===== src/rtl/mac8_pkg.sv =====
// Shared types and defaults for the mac8 job sequencer.
package mac8_pkg;

  localparam int ACC_W_DEF = 20;
  localparam int LEN_W_DEF = 8;

  typedef logic [7:0] operand_t;

  typedef enum logic [1:0] {
    ST_IDLE  = 2'd0,
    ST_RUN   = 2'd1,
    ST_DRAIN = 2'd2,
    ST_DONE  = 2'd3
  } state_t;

endpackage


===== src/rtl/mac8_seq_ctrl_vedic.sv =====
// Shared 8x8 unsigned multiplier, built hierarchically from 2x2 vedic
// (Urdhva-Tiryagbhyam) cells. Purely combinational.
module vedic_8bit_multiplier
  import mac8_pkg::*;
(
  input  logic [7:0]  a,
  input  logic [7:0]  b,
  output logic [15:0] p
);

  // 2x2 cell: vertical and crosswise partial products.
  function automatic logic [3:0] v2(input logic [1:0] x, input logic [1:0] y);
    logic c;
    logic [3:0] r;
    c    = (x[1] & y[0]) & (x[0] & y[1]);
    r[0] = x[0] & y[0];
    r[1] = (x[1] & y[0]) ^ (x[0] & y[1]);
    r[2] = (x[1] & y[1]) ^ c;
    r[3] = (x[1] & y[1]) & c;
    return r;
  endfunction

  // 4x4 from four 2x2 cells, cross terms weighted by 4.
  function automatic logic [7:0] v4(input logic [3:0] x, input logic [3:0] y);
    logic [3:0] p0, p1, p2, p3;
    p0 = v2(x[1:0], y[1:0]);
    p1 = v2(x[3:2], y[1:0]);
    p2 = v2(x[1:0], y[3:2]);
    p3 = v2(x[3:2], y[3:2]);
    return {4'b0000, p0} + {2'b00, p1, 2'b00} + {2'b00, p2, 2'b00} + {p3, 4'b0000};
  endfunction

  // 8x8 from four 4x4 blocks, cross terms weighted by 16.
  function automatic logic [15:0] v8(input logic [7:0] x, input logic [7:0] y);
    logic [7:0] q0, q1, q2, q3;
    q0 = v4(x[3:0], y[3:0]);
    q1 = v4(x[7:4], y[3:0]);
    q2 = v4(x[3:0], y[7:4]);
    q3 = v4(x[7:4], y[7:4]);
    return {8'h00, q0} + {4'h0, q1, 4'h0} + {4'h0, q2, 4'h0} + {q3, 8'h00};
  endfunction

  operand_t a_s, b_s;
  assign a_s = a;
  assign b_s = b;
  assign p   = v8(a_s, b_s);

endmodule


===== src/rtl/mac8_seq_ctrl.sv =====
// mac8_seq_ctrl: job sequencer around one shared vedic 8x8 multiplier.
// Accepts a job length, streams operand pairs, registers each product and
// accumulates it; the sum is offered on a valid/ready result port.
// Optional build macro: MAC8_SATURATE_EN (clamp accumulator on carry-out
// instead of wrapping).
module mac8_seq_ctrl
  import mac8_pkg::*;
#(
  parameter int ACC_W = ACC_W_DEF,
  parameter int LEN_W = LEN_W_DEF
) (
  input  logic             clk,
  input  logic             rst,
  input  logic             start,
  input  logic [LEN_W-1:0] len,
  input  logic             in_valid,
  output logic             in_ready,
  input  logic [7:0]       a,
  input  logic [7:0]       b,
  output logic             out_valid,
  input  logic             out_ready,
  output logic [ACC_W-1:0] acc_out,
  output logic             overflow,
  output logic             busy
);

  state_t             state_q, state_d;
  logic [ACC_W-1:0]   acc_q, acc_d;
  logic [15:0]        prod_q, prod_d;
  logic               prod_vld_q, prod_vld_d;
  logic [LEN_W-1:0]   rem_q, rem_d;
  logic               ovf_q, ovf_d;
  logic               in_ready_q, out_valid_q, busy_q;
  logic [15:0]        prod_s;
  logic [ACC_W:0]     sum_s;

  vedic_8bit_multiplier u_mult (
    .a (a),
    .b (b),
    .p (prod_s)
  );

  // One extra bit above the accumulator captures the carry-out.
  assign sum_s = {1'b0, acc_q} + {{(ACC_W + 1 - 16){1'b0}}, prod_q};

  // Next-state, accumulate and job bookkeeping.
  always_comb begin
    state_d    = state_q;
    acc_d      = acc_q;
    ovf_d      = ovf_q;
    prod_d     = prod_q;
    prod_vld_d = 1'b0;
    rem_d      = rem_q;

    if (prod_vld_q) begin
`ifdef MAC8_SATURATE_EN
      if (sum_s[ACC_W] || ovf_q) begin
        acc_d = {ACC_W{1'b1}};
      end else begin
        acc_d = sum_s[ACC_W-1:0];
      end
`else
      acc_d = sum_s[ACC_W-1:0];
`endif
      if (sum_s[ACC_W]) begin
        ovf_d = 1'b1;
      end else begin
        ovf_d = ovf_q;
      end
    end else begin
      acc_d = acc_q;
    end

    case (state_q)
      ST_IDLE: begin
        if (start) begin
          acc_d = {ACC_W{1'b0}};
          ovf_d = 1'b0;
          if (len != {LEN_W{1'b0}}) begin
            rem_d   = len;
            state_d = ST_RUN;
          end else begin
            state_d = ST_DONE;
          end
        end else begin
          state_d = ST_IDLE;
        end
      end
      ST_RUN: begin
        if (in_valid) begin
          prod_d     = prod_s;
          prod_vld_d = 1'b1;
          rem_d      = rem_q - LEN_W'(1);
          if (rem_q == LEN_W'(1)) begin
            state_d = ST_DRAIN;
          end else begin
            state_d = ST_RUN;
          end
        end else begin
          state_d = ST_RUN;
        end
      end
      ST_DRAIN: begin
        state_d = ST_DONE;
      end
      ST_DONE: begin
        if (out_ready) begin
          state_d = ST_IDLE;
        end else begin
          state_d = ST_DONE;
        end
      end
      default: begin
        state_d = ST_IDLE;
      end
    endcase
  end

  // State, datapath and registered status outputs.
  always_ff @(posedge clk) begin
    if (rst) begin
      state_q     <= ST_IDLE;
      acc_q       <= {ACC_W{1'b0}};
      prod_q      <= 16'h0000;
      prod_vld_q  <= 1'b0;
      rem_q       <= {LEN_W{1'b0}};
      ovf_q       <= 1'b0;
      in_ready_q  <= 1'b0;
      out_valid_q <= 1'b0;
      busy_q      <= 1'b0;
    end else begin
      state_q     <= state_d;
      acc_q       <= acc_d;
      prod_q      <= prod_d;
      prod_vld_q  <= prod_vld_d;
      rem_q       <= rem_d;
      ovf_q       <= ovf_d;
      in_ready_q  <= (state_d == ST_RUN);
      out_valid_q <= (state_d == ST_DONE);
      busy_q      <= (state_d != ST_IDLE);
    end
  end

  assign in_ready  = in_ready_q;
  assign out_valid = out_valid_q;
  assign busy      = busy_q;
  assign acc_out   = acc_q;
  assign overflow  = ovf_q;

endmodule


===== config.mk =====
export PLATFORM = asap7
export DESIGN_NAME = mac8_seq_ctrl
export DESIGN_NICKNAME = d
export VERILOG_FILES = /design/src/rtl/mac8_pkg.sv /design/src/rtl/mac8_seq_ctrl_vedic.sv /design/src/rtl/mac8_seq_ctrl.sv
export SDC_FILE = /design/constraint.sdc
export NUM_CORES = 1
export LEC_CHECK = 0
export ABC_AREA = 1
export ABC_CLOCK_PERIOD_IN_PS = 3790
export BUFFER_PORTS_ARGS = -buffer_cell BUFx4_ASAP7_75t_R
export CAP_MARGIN = 25
export CORE_MARGIN = 1.5
export CORE_UTILIZATION = 35
export CORNER = WC
export DETAILED_ROUTE_END_ITERATION = 8
export GPL_ROUTABILITY_DRIVEN = 0
export SYNTH_ARGS = -nofsm -noshare
export SYNTH_HDL_FRONTEND = slang
export SYNTH_SLANG_ARGS = --single-unit

===== constraint.sdc =====
# times in ps, capacitances in fF
create_clock -name clk -period 3790 [get_ports clk]
set_input_delay 758 -clock clk [delete_from_list [all_inputs] [get_ports clk]]
set_output_delay 758 -clock clk [all_outputs]
set_load 1 [all_outputs]

===== asap7_excerpts/config.mk =====
# Some lines of asap7/config.mk
# A value set with ?= is a default, which the design's own settings replace.
export DONT_USE_CELLS          = *x1p*_ASAP7* *xp*_ASAP7*
export DONT_USE_CELLS          += SDF* ICG*
export IO_PLACER_H             ?= M4
export IO_PLACER_V             ?= M5
export MIN_ROUTING_LAYER       ?= M2
export MIN_CLK_ROUTING_LAYER   ?= M4
export MAX_ROUTING_LAYER       ?= M7

===== asap7_excerpts/tech.lef =====
# Some lines of asap7/lef/asap7_tech_1x_201209.lef
LAYER M1
  TYPE ROUTING ;
  DIRECTION VERTICAL ;
  PITCH 0.036 ;
  WIDTH 0.018 ;
END M1
LAYER M2
  TYPE ROUTING ;
  DIRECTION HORIZONTAL ;
  WIDTH 0.018 ;
  PITCH 0.045 0.036 ;
END M2
LAYER M3
  TYPE ROUTING ;
  DIRECTION VERTICAL ;
  PITCH 0.036 ;
  WIDTH 0.018 ;
END M3
LAYER M4
  TYPE ROUTING ;
  DIRECTION HORIZONTAL ;
  PITCH 0.048 ;
  WIDTH 0.024 ;
END M4
LAYER M5
  TYPE ROUTING ;
  DIRECTION VERTICAL ;
  PITCH 0.048 ;
  WIDTH 0.024 ;
END M5
LAYER M6
  TYPE ROUTING ;
  DIRECTION HORIZONTAL ;
  PITCH 0.064 ;
  WIDTH 0.032 ;
END M6
LAYER M7
  TYPE ROUTING ;
  DIRECTION VERTICAL ;
  PITCH 0.064 ;
  WIDTH 0.032 ;
  TYPE ROUTING ;
  DIRECTION VERTICAL ;
END M7
# Some lines of asap7/lef/asap7sc7p5t_28_R_1x_220121a.lef
SITE asap7sc7p5t
  CLASS CORE ;
  SIZE 0.054 BY 0.270 ;
END asap7sc7p5t

===== asap7_excerpts/setRC.tcl =====
# Some lines of asap7/setRC.tcl
# Resistance in kohm and capacitance in fF, per um of wire. Final timing uses extracted values instead.
set_layer_rc -layer M2 -resistance 4.62311E-02 -capacitance 1.84542E-01
set_layer_rc -layer M3 -resistance 3.63251E-02 -capacitance 1.53955E-01
set_layer_rc -layer M4 -resistance 2.03083E-02 -capacitance 1.89434E-01
set_layer_rc -layer M5 -resistance 1.93005E-02 -capacitance 1.71593E-01
set_layer_rc -layer M6 -resistance 1.18619E-02 -capacitance 1.76146E-01
set_layer_rc -layer M7 -resistance 1.25311E-02 -capacitance 1.47030E-01
set_wire_rc -signal -resistance 3.23151E-02 -capacitance 1.73323E-01
set_wire_rc -clock -resistance 5.13971E-02 -capacitance 1.44549E-01

===== asap7_excerpts/cells.lib =====
/* Excerpt of the cell library that the flow read, with its values unchanged. It holds, for a
   selection of cell families, the type with the most instances after synthesis of run 1. Some cells
   of the worst setup path after synthesis of run 1 are included. Some of that path's arcs have
   their delay table, in full. Of an arc's conditions, only those that set its delay on the path are
   kept. Units and nominal conditions, the same in each file, are given once. Everything else is
   left out. */
/* asap7/lib/NLDM/asap7sc7p5t_AO_RVT_SS_nldm_211120.lib.gz */
library (asap7sc7p5t_AO_RVT_SS_nldm_211120) {
  delay_model : table_lookup;
  capacitive_load_unit (1,ff);
  leakage_power_unit : "1pW";
  time_unit : "1ps";
  voltage_unit : "1V";
  input_threshold_pct_fall : 50;
  input_threshold_pct_rise : 50;
  nom_temperature : 100;
  nom_voltage : 0.63;
  output_threshold_pct_fall : 50;
  output_threshold_pct_rise : 50;
  slew_lower_threshold_pct_fall : 10;
  slew_lower_threshold_pct_rise : 10;
  slew_upper_threshold_pct_fall : 90;
  slew_upper_threshold_pct_rise : 90;
  operating_conditions (PVT_0P63V_100C) {
    process : 1;
    temperature : 100;
    voltage : 0.63;
  }
  lu_table_template (delay_template_7x7_x1) {
    variable_1 : input_net_transition;
    variable_2 : total_output_net_capacitance;
  }
  cell (AOI21x1_ASAP7_75t_R) {
    area : 0.11664;
    leakage_power () {
      value : 1808.77;
    }
    pin (Y) {
      direction : output;
      function : "(!A1 * !B) + (!A2 * !B)";
      timing () {
        related_pin : "A2";
        timing_sense : negative_unate;
        timing_type : combinational;
        cell_rise (delay_template_7x7_x1) {
          index_1 ("5, 10, 20, 40, 80, 160, 320");
          index_2 ("0.36, 0.72, 1.44, 2.88, 5.76, 11.52, 23.04");
          values ( \
            "12.5109, 14.838, 19.4455, 28.5967, 46.8341, 83.2848, 156.095", \
            "13.9075, 16.2542, 20.8773, 30.0598, 48.3105, 84.7338, 157.555", \
            "16.424, 18.8221, 23.4439, 32.6812, 50.951, 87.3792, 160.26", \
            "19.9613, 22.8421, 28.1972, 37.7186, 55.9967, 92.5412, 165.263", \
            "24.6821, 28.2825, 34.9589, 46.445, 66.3129, 102.806, 175.137", \
            "30.551, 35.4307, 43.721, 58.2718, 82.5245, 122.307, 196.061", \
            "38.846, 44.9548, 55.9164, 74.4732, 104.993, 154.73, 236.706" \
          );
        }
      }
    }
    pin (A1) {
      direction : input;
      capacitance : 1.02945;
    }
    pin (A2) {
      direction : input;
      capacitance : 0.885352;
    }
    pin (B) {
      direction : input;
      capacitance : 1.06635;
    }
  }
}
/* asap7/lib/NLDM/asap7sc7p5t_INVBUF_RVT_SS_nldm_220122.lib.gz */
library (asap7sc7p5t_INVBUF_RVT_SS_nldm_211120) {
  cell (INVx1_ASAP7_75t_R) {
    area : 0.04374;
    leakage_power () {
      value : 707.158;
    }
    pin (Y) {
      direction : output;
      function : "!A";
    }
    pin (A) {
      direction : input;
      capacitance : 0.578766;
    }
  }
}
/* asap7/lib/NLDM/asap7sc7p5t_SIMPLE_RVT_SS_nldm_211120.lib.gz */
library (asap7sc7p5t_SIMPLE_RVT_SS_nldm_211120) {
  lu_table_template (delay_template_7x7_x1) {
    variable_1 : input_net_transition;
    variable_2 : total_output_net_capacitance;
  }
  cell (FAx1_ASAP7_75t_R) {
    area : 0.20412;
    pin (CON) {
      direction : output;
      function : "(!A * !B) + (!A * !CI) + (!B * !CI)";
    }
    pin (SN) {
      direction : output;
      function : "(A * B * !CI) + (A * !B * CI) + (!A * B * CI) + (!A * !B * !CI)";
      timing () {
        related_pin : "A";
        timing_sense : non_unate;
        timing_type : combinational;
        cell_fall (delay_template_7x7_x1) {
          index_1 ("5, 10, 20, 40, 80, 160, 320");
          index_2 ("0.72, 1.44, 2.88, 5.76, 11.52, 23.04, 46.08");
          values ( \
            "57.4386, 79.4212, 123.079, 210.139, 384.26, 731.931, 1426.88", \
            "59.1766, 81.1696, 124.82, 211.889, 385.738, 733.423, 1428.86", \
            "62.1403, 84.2027, 127.957, 214.757, 389.05, 736.768, 1431.88", \
            "67.2627, 89.4454, 133.214, 220.498, 394.472, 741.822, 1437.45", \
            "76.318, 99.1158, 143.252, 230.882, 404.762, 752.118, 1447.62", \
            "90.2065, 115.385, 161.826, 249.812, 425.093, 771.19, 1466.63", \
            "108.078, 137.722, 190.749, 285.538, 462.411, 812.629, 1507.94" \
          );
        }
      }
    }
    pin (A) {
      direction : input;
      capacitance : 1.68142;
    }
    pin (B) {
      direction : input;
      capacitance : 1.83977;
    }
    pin (CI) {
      direction : input;
      capacitance : 1.3961;
    }
  }
  cell (NAND2x1_ASAP7_75t_R) {
    area : 0.08748;
    leakage_power () {
      value : 1019.9;
    }
    pin (Y) {
      direction : output;
      function : "(!A) + (!B)";
    }
    pin (A) {
      direction : input;
      capacitance : 0.924899;
    }
    pin (B) {
      direction : input;
      capacitance : 0.924444;
    }
  }
  cell (NOR2x1_ASAP7_75t_R) {
    area : 0.08748;
    leakage_power () {
      value : 1352.53;
    }
    pin (Y) {
      direction : output;
      function : "(!A * !B)";
    }
    pin (A) {
      direction : input;
      capacitance : 0.940205;
    }
    pin (B) {
      direction : input;
      capacitance : 0.955654;
    }
  }
  cell (XNOR2x2_ASAP7_75t_R) {
    area : 0.16038;
    pin (Y) {
      direction : output;
      function : "(A * B) + (!A * !B)";
      timing () {
        related_pin : "B";
        timing_sense : negative_unate;
        timing_type : combinational;
        when : "!A";
        cell_fall (delay_template_7x7_x1) {
          index_1 ("5, 10, 20, 40, 80, 160, 320");
          index_2 ("1.44, 2.88, 5.76, 11.52, 23.04, 46.08, 92.16");
          values ( \
            "51.3078, 56.915, 65.9731, 81.4372, 110.101, 166.17, 277.841", \
            "52.9318, 58.5412, 67.5719, 83.0683, 111.733, 167.797, 279.48", \
            "55.9515, 61.5495, 70.5937, 86.0931, 114.759, 170.833, 282.501", \
            "61.3654, 66.9726, 76.0082, 91.496, 120.165, 176.244, 287.913", \
            "69.093, 74.6678, 83.7015, 99.2027, 127.833, 183.915, 295.574", \
            "80.7825, 86.3606, 95.3609, 110.77, 139.363, 195.42, 307.062", \
            "97.6364, 103.203, 112.251, 127.734, 156.332, 212.305, 323.952" \
          );
        }
      }
    }
    pin (A) {
      direction : input;
      capacitance : 0.902191;
    }
    pin (B) {
      direction : input;
      capacitance : 0.858791;
    }
  }
  cell (XOR2x2_ASAP7_75t_R) {
    area : 0.16038;
    leakage_power () {
      value : 3291.53;
    }
    pin (Y) {
      direction : output;
      function : "(A * !B) + (!A * B)";
    }
    pin (A) {
      direction : input;
      capacitance : 0.847255;
    }
    pin (B) {
      direction : input;
      capacitance : 0.901156;
    }
  }
}

Use of the excerpt's cells after synthesis of run 1 --
Cells by type:
- INVx1 | number 124, area 5.424 um^2
- NAND2x1 | number 81, area 7.086 um^2
- AOI21x1 | number 61, area 7.115 um^2
- XOR2x2 | number 60, area 9.623 um^2
- NOR2x1 | number 52, area 4.549 um^2
- FAx1 | number 27, area 5.511 um^2
- XNOR2x2 | number 18, area 2.887 um^2
- other types (30) | number 327, area 43.478 um^2
- total | number 750, area 85.672 um^2

Slew, load and delay along the worst setup path after synthesis of run 1 --
OpenSTA, ideal clock, no wires.
Launch: kind input to register, input arrival 758.0 ps
Arc by arc:
- BUFx2 | arc A->Y, edges rise->rise, input slew 0.0 ps, output load 7.28 fF, cell delay 42.5 ps
- NAND2x1 | arc B->Y, edges rise->fall, input slew 57.0 ps, output load 0.89 fF, cell delay 21.1 ps
- XOR2x2 | arc B->Y, edges fall->rise, input slew 23.8 ps, output load 1.44 fF, cell delay 54.5 ps
- INVx1 | arc A->Y, edges rise->fall, input slew 20.0 ps, output load 0.95 fF, cell delay 14.6 ps
- NOR2x1 | arc B->Y, edges fall->rise, input slew 14.8 ps, output load 1.31 fF, cell delay 18.8 ps
- XNOR2x2 | arc B->Y, edges rise->fall, input slew 27.4 ps, output load 1.40 fF, cell delay 57.8 ps
- FAx1 | arc CI->SN, edges fall->fall, input slew 18.7 ps, output load 1.84 fF, cell delay 94.3 ps
- FAx1 | arc B->CON, edges fall->rise, input slew 69.0 ps, output load 2.26 fF, cell delay 70.6 ps
- FAx1 | arc A->SN, edges rise->fall, input slew 101.4 ps, output load 1.40 fF, cell delay 102.0 ps
- FAx1 | arc CI->CON, edges fall->rise, input slew 72.5 ps, output load 3.22 fF, cell delay 80.8 ps
- FAx1 | arc CON->SN, edges rise->fall, input slew 126.5 ps, output load 1.60 fF, cell delay 50.3 ps
- INVx1 | arc A->Y, edges fall->rise, input slew 73.4 ps, output load 2.85 fF, cell delay 47.5 ps
- (+3 left out)
- INVx1 | arc A->Y, edges rise->fall, input slew 46.8 ps, output load 1.02 fF, cell delay 21.5 ps
- OAI21x1 | arc A1->Y, edges fall->rise, input slew 22.1 ps, output load 2.59 fF, cell delay 32.3 ps
- XOR2x2 | arc A->Y, edges rise->fall, input slew 49.4 ps, output load 1.84 fF, cell delay 51.9 ps
- FAx1 | arc B->CON, edges fall->rise, input slew 21.2 ps, output load 0.58 fF, cell delay 33.8 ps
- INVx1 | arc A->Y, edges rise->fall, input slew 51.3 ps, output load 3.44 fF, cell delay 38.2 ps
- FAx1 | arc CI->CON, edges fall->rise, input slew 44.3 ps, output load 0.58 fF, cell delay 37.4 ps
- INVx1 | arc A->Y, edges rise->fall, input slew 56.5 ps, output load 2.97 fF, cell delay 37.4 ps
- AOI21x1 | arc A1->Y, edges fall->rise, input slew 41.6 ps, output load 1.03 fF, cell delay 24.2 ps
- OAI21x1 | arc A1->Y, edges rise->fall, input slew 31.0 ps, output load 2.05 fF, cell delay 23.2 ps
- NAND3x1 | arc A->Y, edges fall->rise, input slew 30.0 ps, output load 1.81 fF, cell delay 30.3 ps
- NAND2x1 | arc B->Y, edges rise->fall, input slew 45.1 ps, output load 0.88 fF, cell delay 19.5 ps
- AOI21x1 | arc A2->Y, edges fall->rise, input slew 21.4 ps, output load 0.52 fF, cell delay 17.8 ps
End of the path: arrival 1906.0 ps, data required time 3760.0 ps, path slack 1854.0 ps

==> impl_metrics.toml, run 1 <==
[yosys]
yosysSeqAreaShare_pct = 17.36
synth_most_common_cell = "INVx1"
synthTopCellsByCount = "124 x INVx1, 81 x NAND2x1, 61 x AOI21x1, 60 x XOR2x2, 52 x NOR2x1"
syn_area_per_cell_um2 = 0.1142
ys_types = 37
synth_top_area_cell = "DFFHQNx1"
synth_area_um2 = 85.67
netlist_top_cells_area = "DFFHQNx1 17%, XOR2x2 11%, AOI21x1 8.3%, NAND2x1 8.3%, FAx1 6.4%"
syn_nets = 806
ys_ff_latch = 51
synth_flop_cell = "DFFHQNx1"
yosys_warnings = 1
synthCells = 750
synthArstFlopShare_pct = 0
yosysTopAreaCellShare_pct = 17.36

[cells_and_area]
drive_gt1_share_pct = 33.03
diodes = 0
final_nets = 830
fin_area_um2 = 91.65
multi_input_area_um2 = 61.44
regArea_um2 = 14.87
area_growth_syn_to_layout_pct = 6.978
n_fill_cell = 1222

[clock_network]
clock_path_buffers = 2
numClockSinks = 51
htreeDepth = 2
postCtsSetupBuffers = 0
clk_pin_slew_ps = 45
insertion_delay_ps = 85
cts_hold_buf = 0
cts_root_buffer = "BUFx4"
cts_resized = 0
cts_buffers = 5
tritoncts = "built"

[drt]
dr.pass1.iters = 4
first_iter_violations = 103
wl_m2_um = 671
drt_drc_violations_left = 0
dr_total_vias = 5675
viasPerCell = 6.384
wl_um = 1479
post_drt_wl_per_cell_um = 1.664
wl_m3_um = 677
wl_m4_um = 95
drt.antenna.violating_nets = 0

[sta]
worstMarginPinSlew_ps = 275.1
grt_setup_unrepaired = "no"
fin_crit_sh_pct = 50.04
max_freq_mhz = 527.2
maxSlewViolCount = 0
setup_violations = 0
slew_headroom_pct = 14.02
fin_skew_ps = 6.284
tns_ps = 0
min_period_ps = 1897
hold_viol = 0

[die]
die_area_um2 = 347.6
rows = 57
fp.coreArea_um2 = 240.2
start_util_pct = 35.67
ios = 53
die_w_um = 18.65
die_y_um = 18.65

[setup_path]
critPathArrivalTime_ps = 1960
worst_ep_required_time_ps = 3853
path_class = "input pin to flop"
cp-end-kind = "flop"
critPathMaxFanout = 10
r2r_start = "prod_q[0]"
critPathLaunchType = "input pin"
crit_start = "b[1]"

[grt]
grt_use_total_pct = 5.340
grt_pass1_wl_um = 2508
grt_pass1_vias = 5346
grt-ovfl-total = 0
grt_max_degree = 21

[placed_design]
io_buffers = 52
dpl_cell_area_um2 = 90.76
dp.final_hpwl_um = 1281

[worst_hold_path]
min_from = "overflow"
min_path_type = "flop to flop"

[power_and_ir_drop]
ir_drop_mv = 0.2195
leakagePower_nw = 1101
power.density_nw_per_um2 = 649.1

[status]
outcome = "complete, no violations"

[flow_run]
max-cap-violations = 0
state kept, by name (all words and copies together), names as in the netlist:
register,cells
overflow,1
in_ready,1
prod_q,16
acc_out,20
state_q,2
out_valid,1
rem_q,8
prod_vld_q,1
busy,1
layout make-up:
| type | count | area share [%] |
|---|---|---|
| clock buffer | 6 | 0.7795 |
| clock inverter | 2 | 0.1909 |
| inverter | 127 | 6.188 |
| multi-input combinational | 535 | 67.04 |
| sequential | 51 | 16.23 |
| tap | 114 | 3.627 |
| timing repair buffer | 54 | 5.950 |
cells in the final DEF (no fill, tap or decap), types with 3 or more instances in the layout:
cell        n
MAJx2       8
FAx1       27
OR3x1       6
AO21x1     38
AND2x2     40
NAND3x1     7
INVx1     124
BUFx4      57
NOR2x1     52
OAI21x1    41
OA211x2     8
OA21x2     47
XOR2x2     60
NAND2x2     7
AOI21x1    61
AND5x1      3
AND3x1     18
XNOR2x2    18
NAND2x1    81
DFFHQNx1   51
layer usage:
layer,track usage (%),part of all wire (%)
M2,13.90,45
M3,9.959,46
M4,1.159,6.4
M5,1.008,2.4
M6,0,0
M7,0,0
worst max-delay path, stage by stage:
cell and delay (ps):
BUFx4 42, NAND2x1 20, XOR2x2 54, INVx1 15, NOR2x1 20, XNOR2x2 59
FAx1 96, FAx1 80, FAx1 106, FAx1 140, INVx1 53, NAND2x1 26
FAx1 44, AO21x1 62, INVx1 23, OAI21x1 34, XOR2x2 53, FAx1 35
INVx1 39, FAx1 38, INVx1 38, AOI21x1 25, OAI21x1 25, NAND3x1 32
NAND2x1 20, AOI21x1 18
stage by stage:
stage	util (%)	instances	hold slack [ps]	setup WS, ps	total power (W)
after floorplan	-	750	75.95	1854	0.00004995
after global placement	37.79	881	80.03	1804	0.00005314
after detailed placement	37.79	881	79.83	1789	0.00005320
after CTS	38.16	889	79.92	1884	0.00006009
after global routing	38.16	889	82.08	1831	0.00006234
final	38.16	889	79.43	1893	0.00005949
logic make-up after synthesis:
| family | count (synthesis) | share of synthesized area [%] |
|---|---|---|
| buf+inv | 164 | 10.93 |
| compound gates | 200 | 25.32 |
| xor+xnor | 78 | 14.60 |
| flops | 51 | 17.36 |
| simple gates | 222 | 24.13 |
| fa+ha+maj | 35 | 7.658 |
path summary, 6_finish.rpt:
check / depth (start not counted) / endpoint / slack, ps
min reg2reg: 1 / overflow / 79
max reg2reg: 16 / acc_out[18] / 3093
min: 1 / overflow / 79
max: 26 / prod_q[14] / 1893
power breakdown:
group,internal (W),switching [W]
combinational,0.0000165,0.0000203
clock,0.00000297,0.00000414
sequential,0.0000137,0.000000821
total,0.0000332,0.0000252
No activity file was read; power rests on OpenSTA's default activity.
==> inputs of run 2 (changes only) <==
--- a/config.mk
+++ b/config.mk
@@ -6,7 +6,7 @@
 export NUM_CORES = 1
 export LEC_CHECK = 0
 export ABC_AREA = 1
-export ABC_CLOCK_PERIOD_IN_PS = 3790
+export ABC_CLOCK_PERIOD_IN_PS = 1840
 export BUFFER_PORTS_ARGS = -buffer_cell BUFx4_ASAP7_75t_R
 export CAP_MARGIN = 25
 export CORE_MARGIN = 1.5
==> constraint.sdc (replaced) <==
# times in ps, capacitances in fF
create_clock -name clk -period 1840 [get_ports clk]
set_input_delay 368 -clock clk [delete_from_list [all_inputs] [get_ports clk]]
set_output_delay 368 -clock clk [all_outputs]
set_load 1 [all_outputs]
==> impl_metrics.toml, run 2 (same netlist as run 1, synthesis figures left out) <==
[die]
die_y_um = 18.65
die_w_um = 18.65
die_area_um2 = 347.6
rows = 57
ios = 53
start_util_pct = 35.67
fp.coreArea_um2 = 240.2

[worst_hold_path]
min_path_type = "flop to flop"
whs_path_depth = 1

[power_and_ir_drop]
seq_power_share_pct = 24.9
power_frac_clock_pct = 11.8
p_sw_w = 0.00005137
power.density_nw_per_um2 = 1323
ir_drop_mv = 0.4638
total_power_w = 0.0001211
leakagePower_nw = 1098
internal_power_w = 0.00006864
p_sw_share_pct = 42.42
pwr-share-comb_pct = 63.3

[clock_network]
cts_root_buffer = "BUFx4"
clock_path_buffers = 2
cts_hold_buf = 0
clk_pin_slew_ps = 41
postCtsSetupBuffers = 0
insertion_delay_ps = 83
numClockSinks = 51
tritoncts = "built"
cts_buffers = 5
htreeDepth = 2
cts_resized = 0

[setup_path]
critPathArrivalTime_ps = 1573
worst_ep_required_time_ps = 1900
cp-end-kind = "flop"
reg2regPathDepth = 16
critPathMaxFanout = 10
path_class = "input pin to flop"
critPathMostFrequentCell = "FAx1"
max_stage_delay_ps = 139
crit_slowest_cell = "FAx1"
critPathLaunchType = "input pin"

[cells_and_area]
largest_reg_flops = 20
mostFrequentLayoutCells = "124 x INVx1, 81 x NAND2x1, 61 x AOI21x1, 60 x XOR2x2, 57 x BUFx4"
final_nets = 829
diodes = 0
layout_commonest_cell = "INVx1"
drive_gt1_share_pct = 32.95
area_growth_syn_to_layout_pct = 6.858

[sta]
setup_violations = 0
worstMarginPinSlew_ps = 276.7
tns_ps = 0
grt_setup_unrepaired = "no"
min_period_ps = 1513
hold_viol = 0
fin_crit_sh_pct = 82.24
slew_headroom_pct = 13.52
fin_skew_ps = 5.066
max_freq_mhz = 660.9
maxSlewViolCount = 0

[drt]
post_drt_wl_per_cell_um = 1.671
drt.antenna.violating_nets = 0
dr.pass1.iters = 4
wl_um = 1484
drt_drc_violations_left = 0
viasPerCell = 6.264
first_iter_violations = 141
dr_total_vias = 5562

[flow_run]
max-cap-violations = 0

[placed_design]
dp.final_hpwl_um = 1285
io_buffers = 52

[grt]
grt_pass1_wl_um = 2476
grt_use_total_pct = 5.294
grt_pass1_vias = 5259
grt-ovfl-total = 0
grt_max_degree = 21

[status]
outcome = "complete, no violations"
-- run 2: cell count changes in the layout (fill, tap and decap cells not counted) --
cell | before | now
INVx5 | 2 | 1
BUFx2 | 2 | 3
INVx3 | 1 | 0
-- run 2: final timing paths --
| kind | startpoint | endpoint | slack, ps |
|---|---|---|---|
| setup / recovery | b[1] | prod_q[14] | 327 |
| hold reg to reg | overflow | overflow | 79 |
| hold / removal | overflow | overflow | 79 |
| setup reg to reg | prod_q[0] | acc_out[18] | 1144 |
-- run 2: critical path, delay by kind of cell --
kind                     cells  cell delay (ps)
AO/OA/AOI/OAI                5              163
AND/OR/NAND/NOR              5              118
XOR/XNOR                     3              165
buffers and inverters        6              212
adder cells (fa/ha/maj)      7              543
-- run 2: power by group through the flow --
stage / Sequential [W] / Clock, W / Combinational, W
after floorplan: 0.0000309 / 0 / 0.0000709
after global placement: 0.0000312 / 0 / 0.0000770
after detailed placement: 0.0000312 / 0 / 0.0000773
after CTS: 0.0000301 / 0.0000148 / 0.0000774
after global routing: 0.0000303 / 0.0000156 / 0.0000811
final: 0.0000301 / 0.0000143 / 0.0000766
-- run 2: through the flow --
stage	setup slack (ps)	area [µm²]	utilization, %	cells	hold slack, ps
after detailed placement	224.7	90.69	37.76	880	80.46
after global routing	249.4	91.55	38.12	888	85.06
after floorplan	294.0	85.67	-	750	75.95
after CTS	315.8	91.55	38.12	888	80.49
after global placement	243.1	90.69	37.76	880	79.98
final	326.8	91.55	38.12	888	79.19
-- run 2: cell type report --
class	count	area [µm²]
multi-input combinational	535	61.44
sequential	51	14.87
fill	1257	148.6
timing repair buffer	53	5.380
tap	114	3.324
inverter	127	5.672
clock buffer	8	0.8602
-- run 2: routing by layer --
layer | vias up | global-route usage, % | wire length, µm | part of all wire [%]
M7 | - | 0 | 0 | 0
M6 | 0 | 0 | 0 | 0
M5 | 0 | 0.9733 | 33 | 2.2
M4 | 25 | 0.9451 | 69 | 4.6
M3 | 153 | 9.804 | 676 | 46
M2 | 3035 | 14.06 | 705 | 48
M1 | 2349 | - | - | -
==> inputs of run 3 (changes only) <==
--- a/config.mk
+++ b/config.mk
@@ -6,7 +6,7 @@
 export NUM_CORES = 1
 export LEC_CHECK = 0
 export ABC_AREA = 1
-export ABC_CLOCK_PERIOD_IN_PS = 1840
+export ABC_CLOCK_PERIOD_IN_PS = 1370
 export BUFFER_PORTS_ARGS = -buffer_cell BUFx4_ASAP7_75t_R
 export CAP_MARGIN = 25
 export CORE_MARGIN = 1.5
==> constraint.sdc (replaced) <==
# times in ps, capacitances in fF
create_clock -name clk -period 1370 [get_ports clk]
set_input_delay 274 -clock clk [delete_from_list [all_inputs] [get_ports clk]]
set_output_delay 274 -clock clk [all_outputs]
set_load 1 [all_outputs]
==> impl_metrics.toml, run 3 (same netlist as run 1, synthesis figures left out) <==
[status]
outcome = "complete, no violations"

[die]
die_w_um = 18.65
die_area_um2 = 347.6
start_util_pct = 35.67
die_y_um = 18.65
fp.coreArea_um2 = 240.2
ios = 53
rows = 57

[sta]
hold_viol = 0
maxSlewViolCount = 0
setup_violations = 0
max_freq_mhz = 760.1
min_period_ps = 1316
worstMarginPinSlew_ps = 228.8
slew_headroom_pct = 28.50
fin_crit_sh_pct = 96.03
grt_setup_unrepaired = "no"
fin_skew_ps = 5.877

[setup_path]
critPathLaunchType = "input pin"
cp-end-kind = "flop"
rr_endpoint = "acc_out[19]"
critPathMaxFanout = 8
critPathCapture = "prod_q[14]"
rrSetupSlack_ps = 669
worst_ep_required_time_ps = 1431
crit_start = "a[2]"
path_class = "input pin to flop"
critPathArrivalTime_ps = 1377
r2r_start = "prod_q[0]"
reg2regPathDepth = 17

[cells_and_area]
area_growth_syn_to_layout_pct = 9.649
drive_gt1_share_pct = 35.74
final_nets = 859
largest_reg_flops = 20
diodes = 0
layout_commonest_cell = "INVx1"
utilization_pct = 39.11
mostFrequentLayoutCells = "123 x INVx1, 79 x NAND2x1, 61 x AOI21x1, 60 x XOR2x2, 57 x BUFx4"

[clock_network]
htreeDepth = 2
clk_pin_slew_ps = 41
insertion_delay_ps = 85
cts_hold_buf = 0
cts_root_buffer = "BUFx4"
clock_path_buffers = 2
cts_buffers = 5
tritoncts = "built"
numClockSinks = 51

[drt]
dr.pass1.iters = 4
drt.antenna.violating_nets = 0
viasPerCell = 6.311
post_drt_wl_per_cell_um = 1.658
drt_drc_violations_left = 0
wl_um = 1520
first_iter_violations = 60
dr_total_vias = 5787

[grt]
grt_pass1_wl_um = 2549
grt_pass1_vias = 5419
grt_max_degree = 21
grt_use_total_pct = 5.441
grt-ovfl-total = 0

[power_and_ir_drop]
power.density_nw_per_um2 = 1817
total_power_w = 0.0001707
ir_drop_mv = 0.6660
leakagePower_nw = 1134

[placed_design]
io_buffers = 52
dp.final_hpwl_um = 1309

[flow_run]
max-cap-violations = 0

[worst_hold_path]
min_path_type = "flop to flop"
## run 3: critical path, cell delays in order
cell and delay, ps:
BUFx4 46, AND2x2 43, INVx1 18, AND3x1 39, XNOR2x2 57, FAx1 94, FAx1 75, FAx1 83
BUFx3 42, FAx1 113, INVx1 33, NAND2x1 23, FAx1 42, AO21x1 44, INVx1 16, OAI21x1 23
XOR2x2 48, FAx1 33, INVx1 32, FAx1 36, INVx1 34, AOI21x1 24, OAI21x1 23, NAND3x1 38
NAND2x1 21, AOI21x1 18
## run 3: timing repair
action	4_1_cts	5_1_grt
endpoints found under the hold margin	0	0
resized for setup	0	0
endpoints found under the setup margin	0	1
setup buffers	0	1
## run 3: power by group
| part | switching, W | internal (W) | leakage, nW |
|---|---|---|---|
| sequential | 0.00000228 | 0.0000380 | 135 |
| combinational | 0.0000585 | 0.0000515 | 985 |
| clock | 0.0000107 | 0.00000862 | 14.4 |
| total | 0.0000714 | 0.0000981 | 1130 |
## run 3: stage by stage
stage / setup WS [ps] / hold slack (ps) / TNS [ps] / instances / cell area, µm²
5_1_grt: 0.7961 / 83.44 / 0 / 917 / 93.94
3_3_place_gp: -42.68 / 79.89 / -88.93 / 909 / 93.02
6_report: 54.40 / 78.94 / 0 / 917 / 93.94
4_1_cts: 25.05 / 80.05 / 0 / 916 / 93.85
3_5_place_dp: -67.43 / 80.02 / -201.0 / 909 / 93.02
2_1_floorplan: -56.80 / 75.95 / -118.8 / 750 / 86.65
## run 3: cell type report
cell class | count | area (µm²)
Clock buffer | 7 | 0.8311
Fill cell | 1253 | 146.2
Inverter | 127 | 5.686
Multi-Input combinational cell | 535 | 61.62
Sequential cell | 51 | 14.87
Tap cell | 114 | 3.324
Timing Repair Buffer | 83 | 7.611
## run 3: how the worst min path moves through the flow
stage          slack, ps        to     start  depth (start not counted)
2_1_floorplan         76  overflow  overflow                          1
3_3_place_gp          80  overflow  overflow                          1
3_5_place_dp          80  overflow  overflow                          1
4_1_cts               80  overflow  overflow                          1
5_1_grt               83  overflow  overflow                          1
6_report              79  overflow  overflow                          1
## run 3: layer usage
| metal | track usage [%] | up-vias | routed length (µm) |
|---|---|---|---|
| M7 | 0 | - | 0 |
| M6 | 0 | 0 | 0 |
| M5 | 0.9270 | 0 | 28 |
| M4 | 1.013 | 25 | 85 |
| M3 | 10.51 | 183 | 715 |
| M2 | 13.97 | 3170 | 690 |
| M1 | - | 2409 | - |
